## src/rtl/uart_rx_pkg.sv

```systemverilog
// rtl/uart_rx_pkg.sv - shared state encoding, limits and vote helper for the UART receiver
package uart_rx_pkg;

  typedef enum logic [2:0] {
    IDLE   = 3'd0,
    START  = 3'd1,
    DATA   = 3'd2,
    PARITY = 3'd3,
    STOP   = 3'd4
  } state_t;

  localparam int MIN_DATA_W = 5;
  localparam int MIN_PRESC  = 4;

  function automatic logic maj3(input logic a, input logic b, input logic c);
    return (a & b) | (a & c) | (b & c);
  endfunction

endpackage

```

## src/rtl/uart_rx_sampler.sv

```systemverilog
// rtl/uart_rx_sampler.sv - per-bit edge counter with 3-sample majority vote around mid-bit
module uart_rx_sampler
  import uart_rx_pkg::*;
#(
  parameter int PRESC_W = 6
) (
  input  logic               clk,
  input  logic               rst,
  input  logic               run,
  input  logic [PRESC_W-1:0] p,
  input  logic               rx_in,
  output logic               bit_done,
  output logic               bit_val
);

  logic [PRESC_W-1:0] cnt;
  logic [PRESC_W:0]   mid, last;
  logic [1:0]         smp;
  logic               vote;
  logic               at_lo, at_mid, at_hi;

  assign mid    = {1'b0, p} >> 1;
  assign last   = {1'b0, p} - 1'b1;
  assign at_lo  = ({1'b0, cnt} == mid - 1'b1);
  assign at_mid = ({1'b0, cnt} == mid);
  assign at_hi  = ({1'b0, cnt} == mid + 1'b1);

  assign bit_done = run && ({1'b0, cnt} == last);
  // At the minimum prescale the third sample lands on the decision edge, so bypass the register.
  assign bit_val  = at_hi ? maj3(smp[0], smp[1], rx_in) : vote;

  always_ff @(posedge clk or posedge rst) begin
    if (rst) begin
      cnt  <= '0;
      smp  <= '0;
      vote <= 1'b0;
    end else if (!run) begin
      cnt <= '0;
    end else begin
      cnt <= bit_done ? '0 : cnt + 1'b1;
      if (at_lo)  smp[0] <= rx_in;
      if (at_mid) smp[1] <= rx_in;
      if (at_hi)  vote   <= maj3(smp[0], smp[1], rx_in);
    end
  end

endmodule

```

## src/rtl/uart_rx_ctrl_gen2.sv

```systemverilog
// rtl/uart_rx_ctrl_gen2.sv - UART RX framing FSM, deserialiser, parity/stop checks (optional BREAK_DETECT_EN)
module uart_rx_ctrl_gen2
  import uart_rx_pkg::*;
#(
  parameter int MAX_DATA_W = 9,
  parameter int PRESC_W    = 6
) (
  input  logic                  clk,
  input  logic                  rst,
  input  logic                  rx_in,
  input  logic [PRESC_W-1:0]    prescale,
  input  logic [3:0]            data_len,
  input  logic                  par_en,
  input  logic                  par_odd,
  input  logic                  stop2,
  output logic [MAX_DATA_W-1:0] rx_data,
  output logic                  data_valid,
  output logic                  par_err,
  output logic                  stp_err,
  output logic                  busy
`ifdef BREAK_DETECT_EN
  ,
  output logic                  brk_det
`endif
);

  state_t                state;
  logic [PRESC_W-1:0]    p_eff, p_lat, p_cur;
  logic [3:0]            len_eff, len_lat, bit_cnt;
  logic                  par_en_l, par_odd_l, stop2_l, stop_idx;
  logic [MAX_DATA_W-1:0] shreg;
  logic                  par_acc, par_bad, stp_bad;
  logic                  start, run, bit_done, bit_val, last_stop, stp_fin;
`ifdef BREAK_DETECT_EN
  logic                  all_zero, brk_cand, brk_hold, brk_fin;
  logic [PRESC_W-1:0]    hi_cnt;
`endif

  assign p_eff   = (prescale < PRESC_W'(MIN_PRESC)) ? PRESC_W'(MIN_PRESC) : prescale;
  assign len_eff = (data_len < 4'(MIN_DATA_W)) ? 4'(MIN_DATA_W) :
                   (data_len > 4'(MAX_DATA_W)) ? 4'(MAX_DATA_W) : data_len;
  assign p_cur   = (state == IDLE) ? p_eff : p_lat;

`ifdef BREAK_DETECT_EN
  assign start   = (state == IDLE) && !rx_in && !brk_hold;
  assign brk_fin = stop_idx ? brk_cand : (all_zero && !bit_val);
`else
  assign start   = (state == IDLE) && !rx_in;
`endif
  assign run       = start || (state != IDLE);
  assign last_stop = !stop2_l || stop_idx;
  assign stp_fin   = stp_bad || !bit_val;

  uart_rx_sampler #(.PRESC_W(PRESC_W)) u_sampler (
    .clk      (clk),
    .rst      (rst),
    .run      (run),
    .p        (p_cur),
    .rx_in    (rx_in),
    .bit_done (bit_done),
    .bit_val  (bit_val)
  );

  always_ff @(posedge clk or posedge rst) begin
    if (rst) begin
      state      <= IDLE;
      p_lat      <= PRESC_W'(MIN_PRESC);
      len_lat    <= 4'(MIN_DATA_W);
      par_en_l   <= 1'b0;
      par_odd_l  <= 1'b0;
      stop2_l    <= 1'b0;
      bit_cnt    <= '0;
      stop_idx   <= 1'b0;
      shreg      <= '0;
      par_acc    <= 1'b0;
      par_bad    <= 1'b0;
      stp_bad    <= 1'b0;
      rx_data    <= '0;
      data_valid <= 1'b0;
      par_err    <= 1'b0;
      stp_err    <= 1'b0;
      busy       <= 1'b0;
`ifdef BREAK_DETECT_EN
      all_zero   <= 1'b0;
      brk_cand   <= 1'b0;
      brk_hold   <= 1'b0;
      hi_cnt     <= '0;
      brk_det    <= 1'b0;
`endif
    end else begin
      data_valid <= 1'b0;
      par_err    <= 1'b0;
      stp_err    <= 1'b0;
`ifdef BREAK_DETECT_EN
      brk_det    <= 1'b0;
`endif
      case (state)
        IDLE: begin
          if (start) begin
            p_lat     <= p_eff;
            len_lat   <= len_eff;
            par_en_l  <= par_en;
            par_odd_l <= par_odd;
            stop2_l   <= stop2;
            bit_cnt   <= '0;
            stop_idx  <= 1'b0;
            shreg     <= '0;
            par_acc   <= 1'b0;
            par_bad   <= 1'b0;
            stp_bad   <= 1'b0;
`ifdef BREAK_DETECT_EN
            all_zero  <= 1'b1;
`endif
            state     <= START;
            busy      <= 1'b1;
          end
`ifdef BREAK_DETECT_EN
          // After a break the line must idle high for a full bit time before a new start counts.
          else if (brk_hold) begin
            if (!rx_in) begin
              hi_cnt <= '0;
            end else if (hi_cnt == p_lat - 1'b1) begin
              brk_hold <= 1'b0;
              hi_cnt   <= '0;
            end else begin
              hi_cnt <= hi_cnt + 1'b1;
            end
          end
`endif
        end
        START: if (bit_done) begin
          if (bit_val) begin
            state <= IDLE;
            busy  <= 1'b0;
          end else begin
            state <= DATA;
          end
        end
        DATA: if (bit_done) begin
          shreg[bit_cnt] <= bit_val;
          par_acc        <= par_acc ^ bit_val;
`ifdef BREAK_DETECT_EN
          if (bit_val) all_zero <= 1'b0;
`endif
          if (bit_cnt == len_lat - 4'd1) state <= par_en_l ? PARITY : STOP;
          else                          bit_cnt <= bit_cnt + 4'd1;
        end
        PARITY: if (bit_done) begin
          if (bit_val != (par_acc ^ par_odd_l)) par_bad <= 1'b1;
`ifdef BREAK_DETECT_EN
          if (bit_val) all_zero <= 1'b0;
`endif
          state <= STOP;
        end
        STOP: if (bit_done) begin
          if (!last_stop) begin
            stop_idx <= 1'b1;
            stp_bad  <= stp_fin;
`ifdef BREAK_DETECT_EN
            brk_cand <= brk_fin;
`endif
          end else begin
            state      <= IDLE;
            busy       <= 1'b0;
            par_err    <= par_bad;
            data_valid <= !par_bad && !stp_fin;
            if (!par_bad && !stp_fin) rx_data <= shreg;
`ifdef BREAK_DETECT_EN
            stp_err <= stp_fin && !brk_fin;
            brk_det <= brk_fin;
            if (brk_fin) begin
              brk_hold <= 1'b1;
              hi_cnt   <= '0;
            end
`else
            stp_err <= stp_fin;
`endif
          end
        end
        default: begin
          state <= IDLE;
          busy  <= 1'b0;
        end
      endcase
    end
  end

endmodule

```

## config.mk

```make
export PLATFORM = asap7
export DESIGN_NAME = uart_rx_ctrl_gen2
export DESIGN_NICKNAME = d
export VERILOG_FILES = /design/src/rtl/uart_rx_pkg.sv /design/src/rtl/uart_rx_sampler.sv /design/src/rtl/uart_rx_ctrl_gen2.sv
export SDC_FILE = /design/constraint.sdc
export NUM_CORES = 1
export LEC_CHECK = 0
export BUFFER_PORTS_ARGS = -buffer_cell BUFx3_ASAP7_75t_R
export CORE_MARGIN = 2.5
export CORE_UTILIZATION = 40
export CORNER = TC
export CTS_BUF_LIST = BUFx8_ASAP7_75t_R
export CTS_CLUSTER_SIZE = 25
export DETAILED_ROUTE_END_ITERATION = 6
export GPL_TIMING_DRIVEN = 0
export SLEW_MARGIN = 40
export SYNTH_ARGS = -nofsm -noshare
export SYNTH_HDL_FRONTEND = slang
export SYNTH_HIERARCHICAL = 1
export SYNTH_MINIMUM_KEEP_SIZE = 0
export SYNTH_SLANG_ARGS = --single-unit
export TNS_END_PERCENT = 50
```

## constraint.sdc

```tcl
# times in ps, capacitances in fF
create_clock -name clk -period 480 [get_ports clk]
set_clock_uncertainty 10 [all_clocks]
set_input_delay 48 -clock clk [delete_from_list [all_inputs] [get_ports clk]]
set_output_delay 48 -clock clk [all_outputs]
set_load 1 [all_outputs]
```

Yosys cells after proc, flatten, opt, wreduce, memory -nomap -nowiden
Index checks and enable logic that the tools add are counted.
- reductions and logical operators: 28
- bitwise gates (word level): 8
- multiplexer cells: 54
- magnitude comparators: 5
- equality and inequality tests: 21
- add/subtract/negate cells: 6
- operator list (operator ; count):
    $mux 1 ; 24
    $mux 3 ; 8
    $mux 6 ; 4
    $eq 6x7->1 ; 3
    $mux 4 ; 5
    $mux 9 ; 2
    $pmux 9 s2 ; 1
    $reduce_and 4->1 ; 4
    $pmux 3 s5 ; 1
    $ne 2x2->1 const B ; 7
    $bwmux 9 ; 1
    $ne 2x1->1 const B ; 4
    $pmux 1 s2 ; 4
    $pmux 4 s2 ; 1
    $reduce_and 7->1 ; 1
    $sub 6x1->7 const B ; 1
    $add 5x1->6 const B ; 1
    $add 6x1->6 const B ; 1
    $eq 3x2->1 const B ; 2
    $eq 6x5->1 ; 1
    $lt 6x3->1 const B ; 1
    $reduce_and 2->1 ; 3
    $reduce_and 6->1 ; 1
    $reduce_bool 2->1 ; 3
    other kinds (25) ; 38
- logic and storage cells: 143
- bits in registers: 55
- output and inout bits: 13
- input port bits: 16

Depth between registers and ports, before layout
Gate-level depths: netlist (run 1).
- word-level depth: 13
- mapped depth: 18
- gate-level depth less buffers: 14

Cells and area by module
Netlist (run 1), hierarchy kept.
- modules (own cells, without submodules) (module ; cells each ; times used ; area an instance (um2) ; sequential area each (um2)):
    uart_rx_ctrl_gen2 ; 269 ; 1 ; 37.893 ; 17.438
    uart_rx_sampler ; 116 ; 1 ; 15.047 ; 3.412

Least setup slack after synthesis (run 1)
No wires, ideal clock.
- path kind: register to register
- from: register state[0]
- to: register rx_data[0]
- data required time: 451.2 ps
- period minus slack after synthesis: 547.0 ps
- setup time: 18.8 ps
- data arrival time: 518.2 ps
- buffers on the path: 5
- stages on the path, launching flop included: 19
- slack: -67.0 ps
- path through: DFFASRHQNx1 > BUFx2 > AND2x2 > NAND2x1 > BUFx2 > NAND2x1 > OA21x2 > BUFx3 > AND5x1 > XNOR2x2 > OR3x2 > AO21x1 > AOI21x1 > BUFx6f > AND3x1 > INVx1 > NOR2x2 > BUFx3 > OA21x2
- longest elaborated chain between the ends: 10
- elaborated cells on any way between the ends: 17
- those cells by class: 2 x add/sub; 3 x eq/ne; 2 x mux; 10 x reduce/logical
- ends and longest elaborated chain (what ; RTL line ; source):
    start: declaration ; uart_rx_ctrl_gen2.sv:27 ; state_t state;
    start signal: assignment ; uart_rx_ctrl_gen2.sv:145 ; if (bit_cnt == len_lat - 4'd1) state <= par_en_l ? PARITY : STOP;
    $logic_not 3->1 ; uart_rx_ctrl_gen2.sv:42 ; assign p_cur = (state == IDLE) ? p_eff : p_lat;
    $mux 6 ; uart_rx_ctrl_gen2.sv:42 ;
    via p_cur[4] ; uart_rx_ctrl_gen2.sv:28 ; logic [PRESC_W-1:0] p_eff, p_lat, p_cur;
    $add 5x1->6 ; uart_rx_sampler.sv:26 ; assign at_hi = ({1'b0, cnt} == mid + 1'b1);
    $eq 6x7->1 ; uart_rx_sampler.sv:26 ;
    $mux 1 ; - ;
    via bit_val ; uart_rx_ctrl_gen2.sv:33 ; logic start, run, bit_done, bit_val, last_stop, stp_fin;
    $logic_not 1->1 ; uart_rx_ctrl_gen2.sv:52 ; assign stp_fin = stp_bad || !bit_val;
    $logic_or 1x1->1 ; uart_rx_ctrl_gen2.sv:52 ;
    $logic_not 1->1 ; uart_rx_ctrl_gen2.sv:167 ; if (!par_bad && !stp_fin) rx_data <= shreg;
    $logic_and 1x1->1 ; uart_rx_ctrl_gen2.sv:167 ;
    $reduce_and 4->1 (no source line) ; - ;
    end signal: assignment ; uart_rx_ctrl_gen2.sv:167 ;
    end: declaration ; uart_rx_ctrl_gen2.sv:16 ; output logic [MAX_DATA_W-1:0] rx_data,
The timed path passes the listed nets, and every way through them passes these cells.
A chain may end at the register's enable or synchronous reset.

Worst setup path in the final report (run 1)
- from: register state[1]
- to: register state[1]
- elaborated cells on any way between the ends: 26
- those cells by class: 2 x add/sub; 13 x eq/ne; 5 x mux; 6 x reduce/logical
- RTL lines (what ; RTL line ; source):
    $logic_not 3->1 * ; uart_rx_ctrl_gen2.sv:42 ;
    $mux 6 * ; uart_rx_ctrl_gen2.sv:42 ;
    via p_cur[1] ; uart_rx_ctrl_gen2.sv:28 ;
    $sub 6x1->7 * ; uart_rx_sampler.sv:23 ; assign last = {1'b0, p} - 1'b1;
    $eq 6x7->1 * ; uart_rx_sampler.sv:28 ; assign bit_done = run && ({1'b0, cnt} == last);
    $logic_and 1x1->1 * ; uart_rx_sampler.sv:28 ;
    via bit_done ; uart_rx_ctrl_gen2.sv:33 ;
    $ne 2x1->1 (no source line) ; - ;
    $reduce_and 7->1 (no source line) * ; - ;
Mark *: on every way through the listed nets, which the timed path passes. The rest lies on a longest branch. The select of a mux whose other input is x is not followed.

==> impl_metrics.ini, run 1 <==
[final_layout]
antenna_cells = 0
finalNetCount = 517
area_growth_pct = 23.1
utilization_pct = 51.4
drive_gt1_share_pct = 36.1

[timing]
final_hold_viol_count = 0
fmax_mhz = 1960
slew_viol_final = 0
fin_crit_sh_pct = 106
period_needed_ps = 510
setup_violations = 28
fin_ws_ps = -29.6
worst_slew_pin_slew_ps = 78.8
rsz0062_at_grt = yes
relSlewSlack_pct = 75.4

[grt]
grt_max_degree = 27
grt_first_pass_wirelength_microns = 1640
grtUsageTotal_pct = 4.62
grt_pass1_vias = 3328
grt-ovfl-total = 0

[placement]
routabilityCongestion = 0.527
dpl.hpwl_microns = 752
dp_worst_setup_slack_ps = -80.1
portBuffers = 28

[synthesis]
syn_avg_cell_area_sq_um = 0.138
ys_seq_elements = 55
synth_area_sq_um = 52.9
ys_seq_area_share_pct = 39.4
syn_inst = 385
ys.flop_type = DFFASRHQNx1
yosys_warnings = 33
synthArstFlopShare_pct = 100
synthTopCellsByCount = 55 x DFFASRHQNx1, 45 x INVx1, 35 x NAND2x1
synth_area_leaders = DFFASRHQNx1 39%, OA21x2 6.2%, NAND2x1 5.8%
synthDistinctLibCells = 43
synth_top_area_share_pct = 39.4
yosys.area.top_type = DFFASRHQNx1
post-synth-top-count-cell = DFFASRHQNx1

[pwr]
comb_power_share_pct = 67.5
irDropWorstVdd_mv = 2.62
power.share.switching_pct = 41.5
power.switching_w = 0.000357
p_per_area_nw_per_um2 = 13200
p_leak_nw = 51.7
clockPowerShare_pct = 10.7
seqPwrFrac_pct = 21.8
p_int_w = 0.000504

[run_status]
violations = negative setup slack
status = finished with violations

[min_path]
hp-class = in -> reg
hold_depth = 2
holdCritStartpoint = par_odd
holdPathEnd = par_odd_l

[worst_setup_path]
cp_max_fo = 5
path_class = reg -> reg
crit_path_end_kind = flop
start_kind = flop
reg2reg_from = state[1]
arrival_ps = 538
ff2ff_setup_slack_ps = -30
reg2reg_to = state[1]
cp_data_required_time_ps = 509
reg2regPathDepth = 16

[cts]
numClockSinks = 55
clk_pin_slew_worst_paths_ps = 22
clk_latency_ps = 52
cts_tree = built
root_buffer = BUFx8
htreeDepth = 2
cts_made_buffers = 5
clk_path_buf_depth = 2

[drt]
drtIter0Drc = 113
first_pass_iters = 3
wire_per_inst_microns = 1.73
drc_errors = 0
wl_microns = 1010
dr_wl_m3_microns = 453
vias_per_cell = 6.40
via_count = 3735
drt-m2-wl_microns = 445
ant_nets = 0
wl_m4_microns = 92

[floorplanning]
fp.coreArea_sq_um = 127
die_area_sq_um = 272
rows = 41
start_util_pct = 41.8
io_pins = 29
die_x_microns = 16.5
die_h_microns = 16.5

[flow_run]
maxCapViolCount = 0
-- timing repair --
item                                    4_1_cts  5_1_grt
gates cloned                                  1        0
hold buffers                                  1        0
endpoints found under the setup margin       31       33
hold endpoints to repair                     20        0
resized for setup                             3        6
pin swaps                                    18       11
setup buffers                                23        6
-- layout make-up --
class	count	area, sq um
buffer	18	2.10
multi-input combinational	261	28.2
tap	82	2.39
timing repair buffer	60	5.83
inverter	45	2.01
sequential	55	20.8
clock inverter	3	0.554
fill	696	61.6
tie	55	2.41
clock buffer	5	0.875
-- routing by layer --
layer | track usage, % | vias up | share of wire, %
M1 | - | 1470 | -
M2 | 11.3 | 2093 | 44
M7 | 0 | - | 0
M4 | 2.02 | 18 | 9.1
M3 | 8.40 | 154 | 45
M6 | 0 | 0 | 0
M5 | 0.949 | 0 | 1.7
-- critical path, stage by stage, from the launching register on --
cell and delay [ps]:
DFFASRHQNx1 68, AND2x4 30, NAND2x2 15, BUFx6f 21
NAND2x1 8, OA21x2 22, BUFx6f 20, OR5x1 50
AND2x2 24, OR5x1 43, AOI211x1 31, INVx1 24
OA21x2 31, AOI22x1 14, OA211x2 32, AND4x1 30
AO21x2 18
-- layout by cell type, fill, tap and decap left out, types with 3 or more instances in the layout --
master	count
DFFASRHQNx1	55
TIEHIx1	55
BUFx3	52
INVx1	43
NAND2x1	33
AO21x1	33
OA21x2	32
NOR2x1	16
AOI21x1	16
BUFx6f	15
AND3x1	13
XNOR2x2	12
OR3x1	11
AND2x2	10
OR4x1	10
OR2x2	9
BUFx2	8
BUFx8	6
XNOR2x1	6
OA211x2	6
OAI21x1	6
AND4x1	6
XOR2x2	5
AND3x2	3
AND4x2	3
AO221x1	3
AOI211x1	3
OR5x1	3
-- flip-flops by register name (all words and copies together), names as in the netlist, 2 cells and up --
name	cells
u_sampler/cnt	6
u_sampler/smp	2
len_lat	4
rx_data	9
p_lat	6
state	3
shreg	9
bit_cnt	4
-- cells by family after synthesis --
logic type	count (synthesis)	share of synthesized area, %
other	2	0.165
buffers and inverters	67	8.07
AOI/OAI and AO/OA	107	21.9
and+or+nand+nor	130	23.1
adders and majority gates	1	0.248
xor gates and xnor gates	23	7.13
DFF	55	39.4
-- power by group through the flow --
stage | combinational [W] | clock, W | sequential [W]
detailed placement | 0.000526 | 0 | 0.000191
global route | 0.000607 | 0.0000990 | 0.000190
floorplan | 0.000478 | 0 | 0.000187
global placement | 0.000520 | 0 | 0.000191
CTS | 0.000569 | 0.0000937 | 0.000187
finish | 0.000581 | 0.0000920 | 0.000188
-- worst max path at each step --
stage	startpoint	end	slack, ps	depth (start not counted)
floorplan	state[1]	state[1]	-44	17
global placement	state[2]	state[1]	-74	16
detailed placement	state[2]	state[1]	-80	16
CTS	state[1]	state[1]	-40	17
global route	state[1]	state[1]	-43	18
finish	state[1]	state[1]	-30	16
-- per-stage QoR --
stage	hold WS (ps)	instance area [sq um]	std cells	total power, W	setup TNS, ps
6_report	5.13	65.2	584	0.000861	-562
5_1_grt	2.89	65.2	584	0.000897	-963
4_1_cts	4.48	64.6	580	0.000850	-873
3_5_place_dp	51.7	61.0	549	0.000717	-1826
3_3_place_gp	50.4	60.7	548	0.000711	-1667
2_1_floorplan	35.6	55.9	438	0.000665	-873
Note: power is estimated with default switching activity, not from simulation.
==> run 2, diff against run 1 <==
==> constraint.sdc (replaced) <==
# times in ps, capacitances in fF
create_clock -name clk -period 430 [get_ports clk]
set_clock_uncertainty 10 [all_clocks]
set_input_delay 43 -clock clk [delete_from_list [all_inputs] [get_ports clk]]
set_output_delay 43 -clock clk [all_outputs]
set_load 5 [all_outputs]
==> run 2 against run 1 <==
Net effect: the flow still finishes with violations (negative setup slack); final cell count shrank 0.86%; power grew 9.8%; critical path depth is the same; first-iteration DRC count shrank 29%; wire length shrank 1.4%; fmax is essentially flat; die area is the same.
==> impl_metrics.ini, run 2 (synthesis gave the netlist of run 1 again) <==
[timing]
fin_ws_ps = -79.6
slew_viol_final = 0
relSlewSlack_pct = 75.7
final_hold_viol_count = 0
period_needed_ps = 510
fin_crit_sh_pct = 119
tns_ps = -2173
fmax_mhz = 1960
rsz0062_at_grt = yes
worst_slew_pin_slew_ps = 77.6
setup_violations = 33

[final_layout]
top_regs = rx_data (9), shreg (9)
post-route-cell-area_sq_um = 64.6
area_growth_pct = 22.1
multi_input_area_sq_um = 28.4
regArea_sq_um = 20.8
utilization_pct = 51.0
layout_common_cells = 55 x DFFASRHQNx1, 55 x TIEHIx1, 49 x BUFx3
finalNetCount = 512
drive_gt1_share_pct = 36.0
fill_cells = 728
antenna_cells = 0

[drt]
drtIter0Drc = 80
vias_per_cell = 6.23
first_pass_iters = 3
drc_errors = 0
ant_nets = 0
wire_per_inst_microns = 1.72
via_count = 3606
wl_microns = 994

[placement]
dpl.hpwl_microns = 752
placed_area_sq_um = 61.0
routabilityCongestion = 0.525
portBuffers = 28

[run_status]
violations = negative setup slack
status = finished with violations

[grt]
globalRoutem4Util_pct = 2.09
grt-ovfl-total = 0
grt.m2_usage_pct = 11.1
busiest_layer = M2
grt_first_pass_wirelength_microns = 1630
grt_max_degree = 27
m3_usage_pct = 8.56
grt_pass1_vias = 3391
grtUsageTotal_pct = 4.63

[floorplanning]
die_x_microns = 16.5
die_h_microns = 16.5
fp.coreArea_sq_um = 127
rows = 41
die_area_sq_um = 272
io_pins = 29
start_util_pct = 41.8

[pwr]
clockPowerShare_pct = 10.6
power.switching_w = 0.000397
p_int_w = 0.000549
comb_power_share_pct = 67.3
p_leak_nw = 51.3
seqPwrFrac_pct = 22.2
power.share.switching_pct = 42.0
p_per_area_nw_per_um2 = 14600
irDropWorstVdd_mv = 3.34

[worst_setup_path]
cp_data_required_time_ps = 458
start_kind = flop
crit_path_end_kind = flop
arrival_ps = 538
ff2ff_setup_slack_ps = -80
reg2reg_from = state[1]
cp_max_fo = 5
path_class = reg -> reg
startpoint = state[1]

[cts]
cts_made_buffers = 5
clk_path_buf_depth = 2
cts_tree = built
numClockSinks = 55
htreeDepth = 2
clk_pin_slew_worst_paths_ps = 21
clk_latency_ps = 52
root_buffer = BUFx8

[min_path]
hp-class = in -> reg
holdCritStartpoint = prescale[4]

[flow_run]
maxCapViolCount = 0
==> run 2: cell count changes in the layout (fill, tap and decap cells not counted), moves of 2 or more <==
cell	before	now
BUFx3	52	49
NAND2x1	33	30
NAND2x2	2	5
INVx5	0	2
==> run 2: repair_timing <==
| action | in CTS | in global routing |
|---|---|---|
| cloned | 2 | 0 |
| hold endpoints to repair | 30 | 0 |
| endpoints found under the setup margin | 33 | 33 |
| pin swaps | 15 | 12 |
| hold buffers | 2 | 0 |
| setup buffers | 18 | 4 |
| gates resized for setup | 5 | 6 |
==> run 2: critical path: stages, from the launching register on <==
cell and delay, ps:
DFFASRHQNx1 68, AND2x4 30, NAND2x2 15, BUFx6f 22, NAND2x2 8, OA21x2 22
BUFx6f 21, OR5x1 51, AND2x2 24, OR5x1 44, AOI211x1 30, INVx1 23
OA21x2 31, AOI22x1 13, OA211x2 33, AND4x1 30, AO21x2 18
==> run 2: final cells by class <==
| class | count | area share [%] |
|---|---|---|
| multi-input combinational | 261 | 43.9 |
| buffer | 18 | 3.16 |
| tap | 82 | 3.70 |
| clock inverter | 3 | 0.451 |
| tie | 55 | 3.72 |
| timing repair buffer | 55 | 8.30 |
| inverter | 45 | 3.13 |
| clock buffer | 5 | 1.35 |
| sequential | 55 | 32.3 |
==> run 2: worst paths after layout <==
kind,cells after the start,to
worst max-delay path,16,state[1]
worst min-delay path,2,p_lat[4]
worst max register to register,16,state[1]
worst min register to register,1,p_lat[2]
max in group asynchronous,4,len_lat[0]
min in group asynchronous,3,stp_err
==> run 2: stage by stage <==
step / instances / total power [W] / worst slack [ps] / hold slack [ps]
2_1_floorplan: 438 / 0.000746 / -93.6 / 30.6
4_1_cts: 577 / 0.000942 / -89.9 / 2.34
6_report: 579 / 0.000946 / -79.6 / 2.68
5_1_grt: 579 / 0.000984 / -95.0 / 0.451
3_3_place_gp: 548 / 0.000796 / -125 / 50.4
3_5_place_dp: 549 / 0.000802 / -129 / 49.8
==> run 2: routing by layer <==
| metal | part of all wire (%) | wire (microns) | vias to the layer above |
|---|---|---|---|
| M5 | 1.4 | 14 | 0 |
| M6 | 0 | 0 | 0 |
| M1 | - | - | 1460 |
| M4 | 8.9 | 88 | 16 |
| M7 | 0 | 0 | - |
| M3 | 45 | 452 | 117 |
| M2 | 44 | 438 | 2013 |
==> run 2: power by group through the flow <==
stage | clock network (W) | logic [W] | registers (W)
finish | 0.0000998 | 0.000636 | 0.000210
global route | 0.000107 | 0.000664 | 0.000214
CTS | 0.000102 | 0.000631 | 0.000209
detailed placement | 0 | 0.000589 | 0.000213
global placement | 0 | 0.000583 | 0.000213
floorplan | 0 | 0.000537 | 0.000209
==> run 3, diff against run 2 <==
- SKIP_CTS_REPAIR_TIMING: unset -> 1
==> run 3 against run 2 <==
Net effect: the run still ends with negative setup slack unresolved; first-iteration DRC count decreased by 7.5%; wire length increased by 1.2%; sequential power about the same; hold slack improved by 0.62 ps; global-route usage decreased by 0.11 points; non-clock buffer count increased by 7; die area unchanged; critical path depth increased by 1; sequential share of layout area decreased by 0.32 points; largest power group unchanged.
==> impl_metrics.ini, run 3 (synthesis gave the netlist of run 1 again) <==
[final_layout]
fill_cells = 715
utilization_pct = 51.5
top_regs = rx_data (9), shreg (9)
area_growth_pct = 23.3
drive_gt1_share_pct = 37.3
final_common_cell = BUFx3
finalNonFillerCells = 586
finalNetCount = 519
antenna_cells = 0
layout_common_cells = 56 x BUFx3, 55 x DFFASRHQNx1, 55 x TIEHIx1

[grt]
grt-ovfl-total = 0
grt_first_pass_wirelength_microns = 1590
grtUsageTotal_pct = 4.52
grt_max_degree = 27
grt_pass1_vias = 3293

[floorplanning]
die_area_sq_um = 272
die_x_microns = 16.5
fp.coreArea_sq_um = 127
die_h_microns = 16.5
start_util_pct = 41.8
rows = 41
io_pins = 29

[run_status]
status = finished with violations
violations = negative setup slack

[cts]
clk_path_buf_depth = 2
cts_tree = built
root_buffer = BUFx8
numClockSinks = 55
cts_made_buffers = 5
htreeDepth = 2
clk_pin_slew_worst_paths_ps = 21
clk_latency_ps = 52

[drt]
ant_nets = 0
top_layer = M5
drc_errors = 0
drtIter0Drc = 74
wl_microns = 1010
drt-m2-wl_microns = 435
dr_wl_m3_microns = 462
via_count = 3682
wire_per_inst_microns = 1.72
wl_m4_microns = 94
first_pass_iters = 3
vias_per_cell = 6.28

[timing]
period_needed_ps = 531
fin_ws_ps = -101
final_hold_viol_count = 0
rsz0062_at_grt = yes
fmax_mhz = 1880
slew_viol_final = 0
worst_slew_pin_slew_ps = 79.1
fin_crit_sh_pct = 124
relSlewSlack_pct = 75.3
setup_violations = 33

[worst_setup_path]
cp_max_fo = 5
cp_data_required_time_ps = 458
path_class = reg -> reg
arrival_ps = 559
crit_path_end_kind = flop
ff2ff_setup_slack_ps = -101
start_kind = flop

[pwr]
p_leak_nw = 52.2
irDropWorstVdd_mv = 3.62
p_per_area_nw_per_um2 = 14600

[placement]
portBuffers = 28
routabilityCongestion = 0.525
dpl.hpwl_microns = 752
placed_cells = 549

[flow_run]
maxCapViolCount = 0

[min_path]
hp-class = in -> reg
run 3: cell types whose count changed in the layout (fill, tap and decap cells not counted), sizes merged:
cell / previous run / this run
BUF: 78 / 85
run 3: routing by layer:
metal / track usage [%] / vias to the layer above
M2: 10.8 / 2063
M3: 8.25 / 131
M7: 0 / -
M6: 0 / 0
M4: 2.14 / 14
M1: - / 1474
M5: 0.964 / 0
run 3: metrics by stage:
step	area [sq um]	setup slack (ps)	power (W)	hold WS, ps	setup TNS, ps
4_1_cts	62.2	-133	0.000902	-9.44	-3536
6_report	65.3	-101	0.000951	3.29	-2940
5_1_grt	65.3	-118	0.000992	0.451	-3442
3_5_place_dp	61.0	-129	0.000802	49.8	-3435
2_1_floorplan	55.9	-93.6	0.000746	30.6	-2412
3_3_place_gp	60.7	-125	0.000796	50.4	-3325
run 3: final timing paths:
kind                             start          to  cells after the start
max                           state[1]    state[1]                     17
min                        data_len[3]  len_lat[3]                      2
max reg2reg                   state[1]    state[1]                     17
min reg2reg                   p_lat[2]    p_lat[2]                      1
max in group asynchronous          rst  len_lat[0]                      4
min in group asynchronous          rst     stp_err                      3
run 3: layout make-up:
class | instances | area, sq um | share of cell area [%]
well taps | 82 | 2.39 | 3.66
repair buffers | 60 | 5.67 | 8.69
clock inverters | 3 | 0.292 | 0.447
inverters | 45 | 2.01 | 3.08
tie cells | 55 | 2.41 | 3.68
clock buffers | 5 | 0.875 | 1.34
multi-input cells | 261 | 28.5 | 43.6
plain buffers | 20 | 2.30 | 3.53
flip-flops and latches | 55 | 20.8 | 31.9
run 3: worst max-delay path, stage by stage (launching register included):
cell and delay [ps]:
DFFASRHQNx1 66, BUFx10 30, AND2x4 21, NAND2x2 15, BUFx6f 23, NAND2x2 8
OA21x2 22, BUFx6f 21, OR5x1 55, AND2x2 25, OR5x1 43, AOI211x1 30
INVx1 22, AND3x1 28, OAI21x1 15, OA211x2 33, AND4x1 30, AO21x2 18
run 3: power by group:
| group | internal (W) | leakage, nW | switching, W |
|---|---|---|---|
| registers | 0.000173 | 8.67 | 0.0000363 |
| logic | 0.000338 | 42.0 | 0.000304 |
| clock network | 0.0000441 | 1.55 | 0.0000557 |
| total | 0.000555 | 52.2 | 0.000396 |
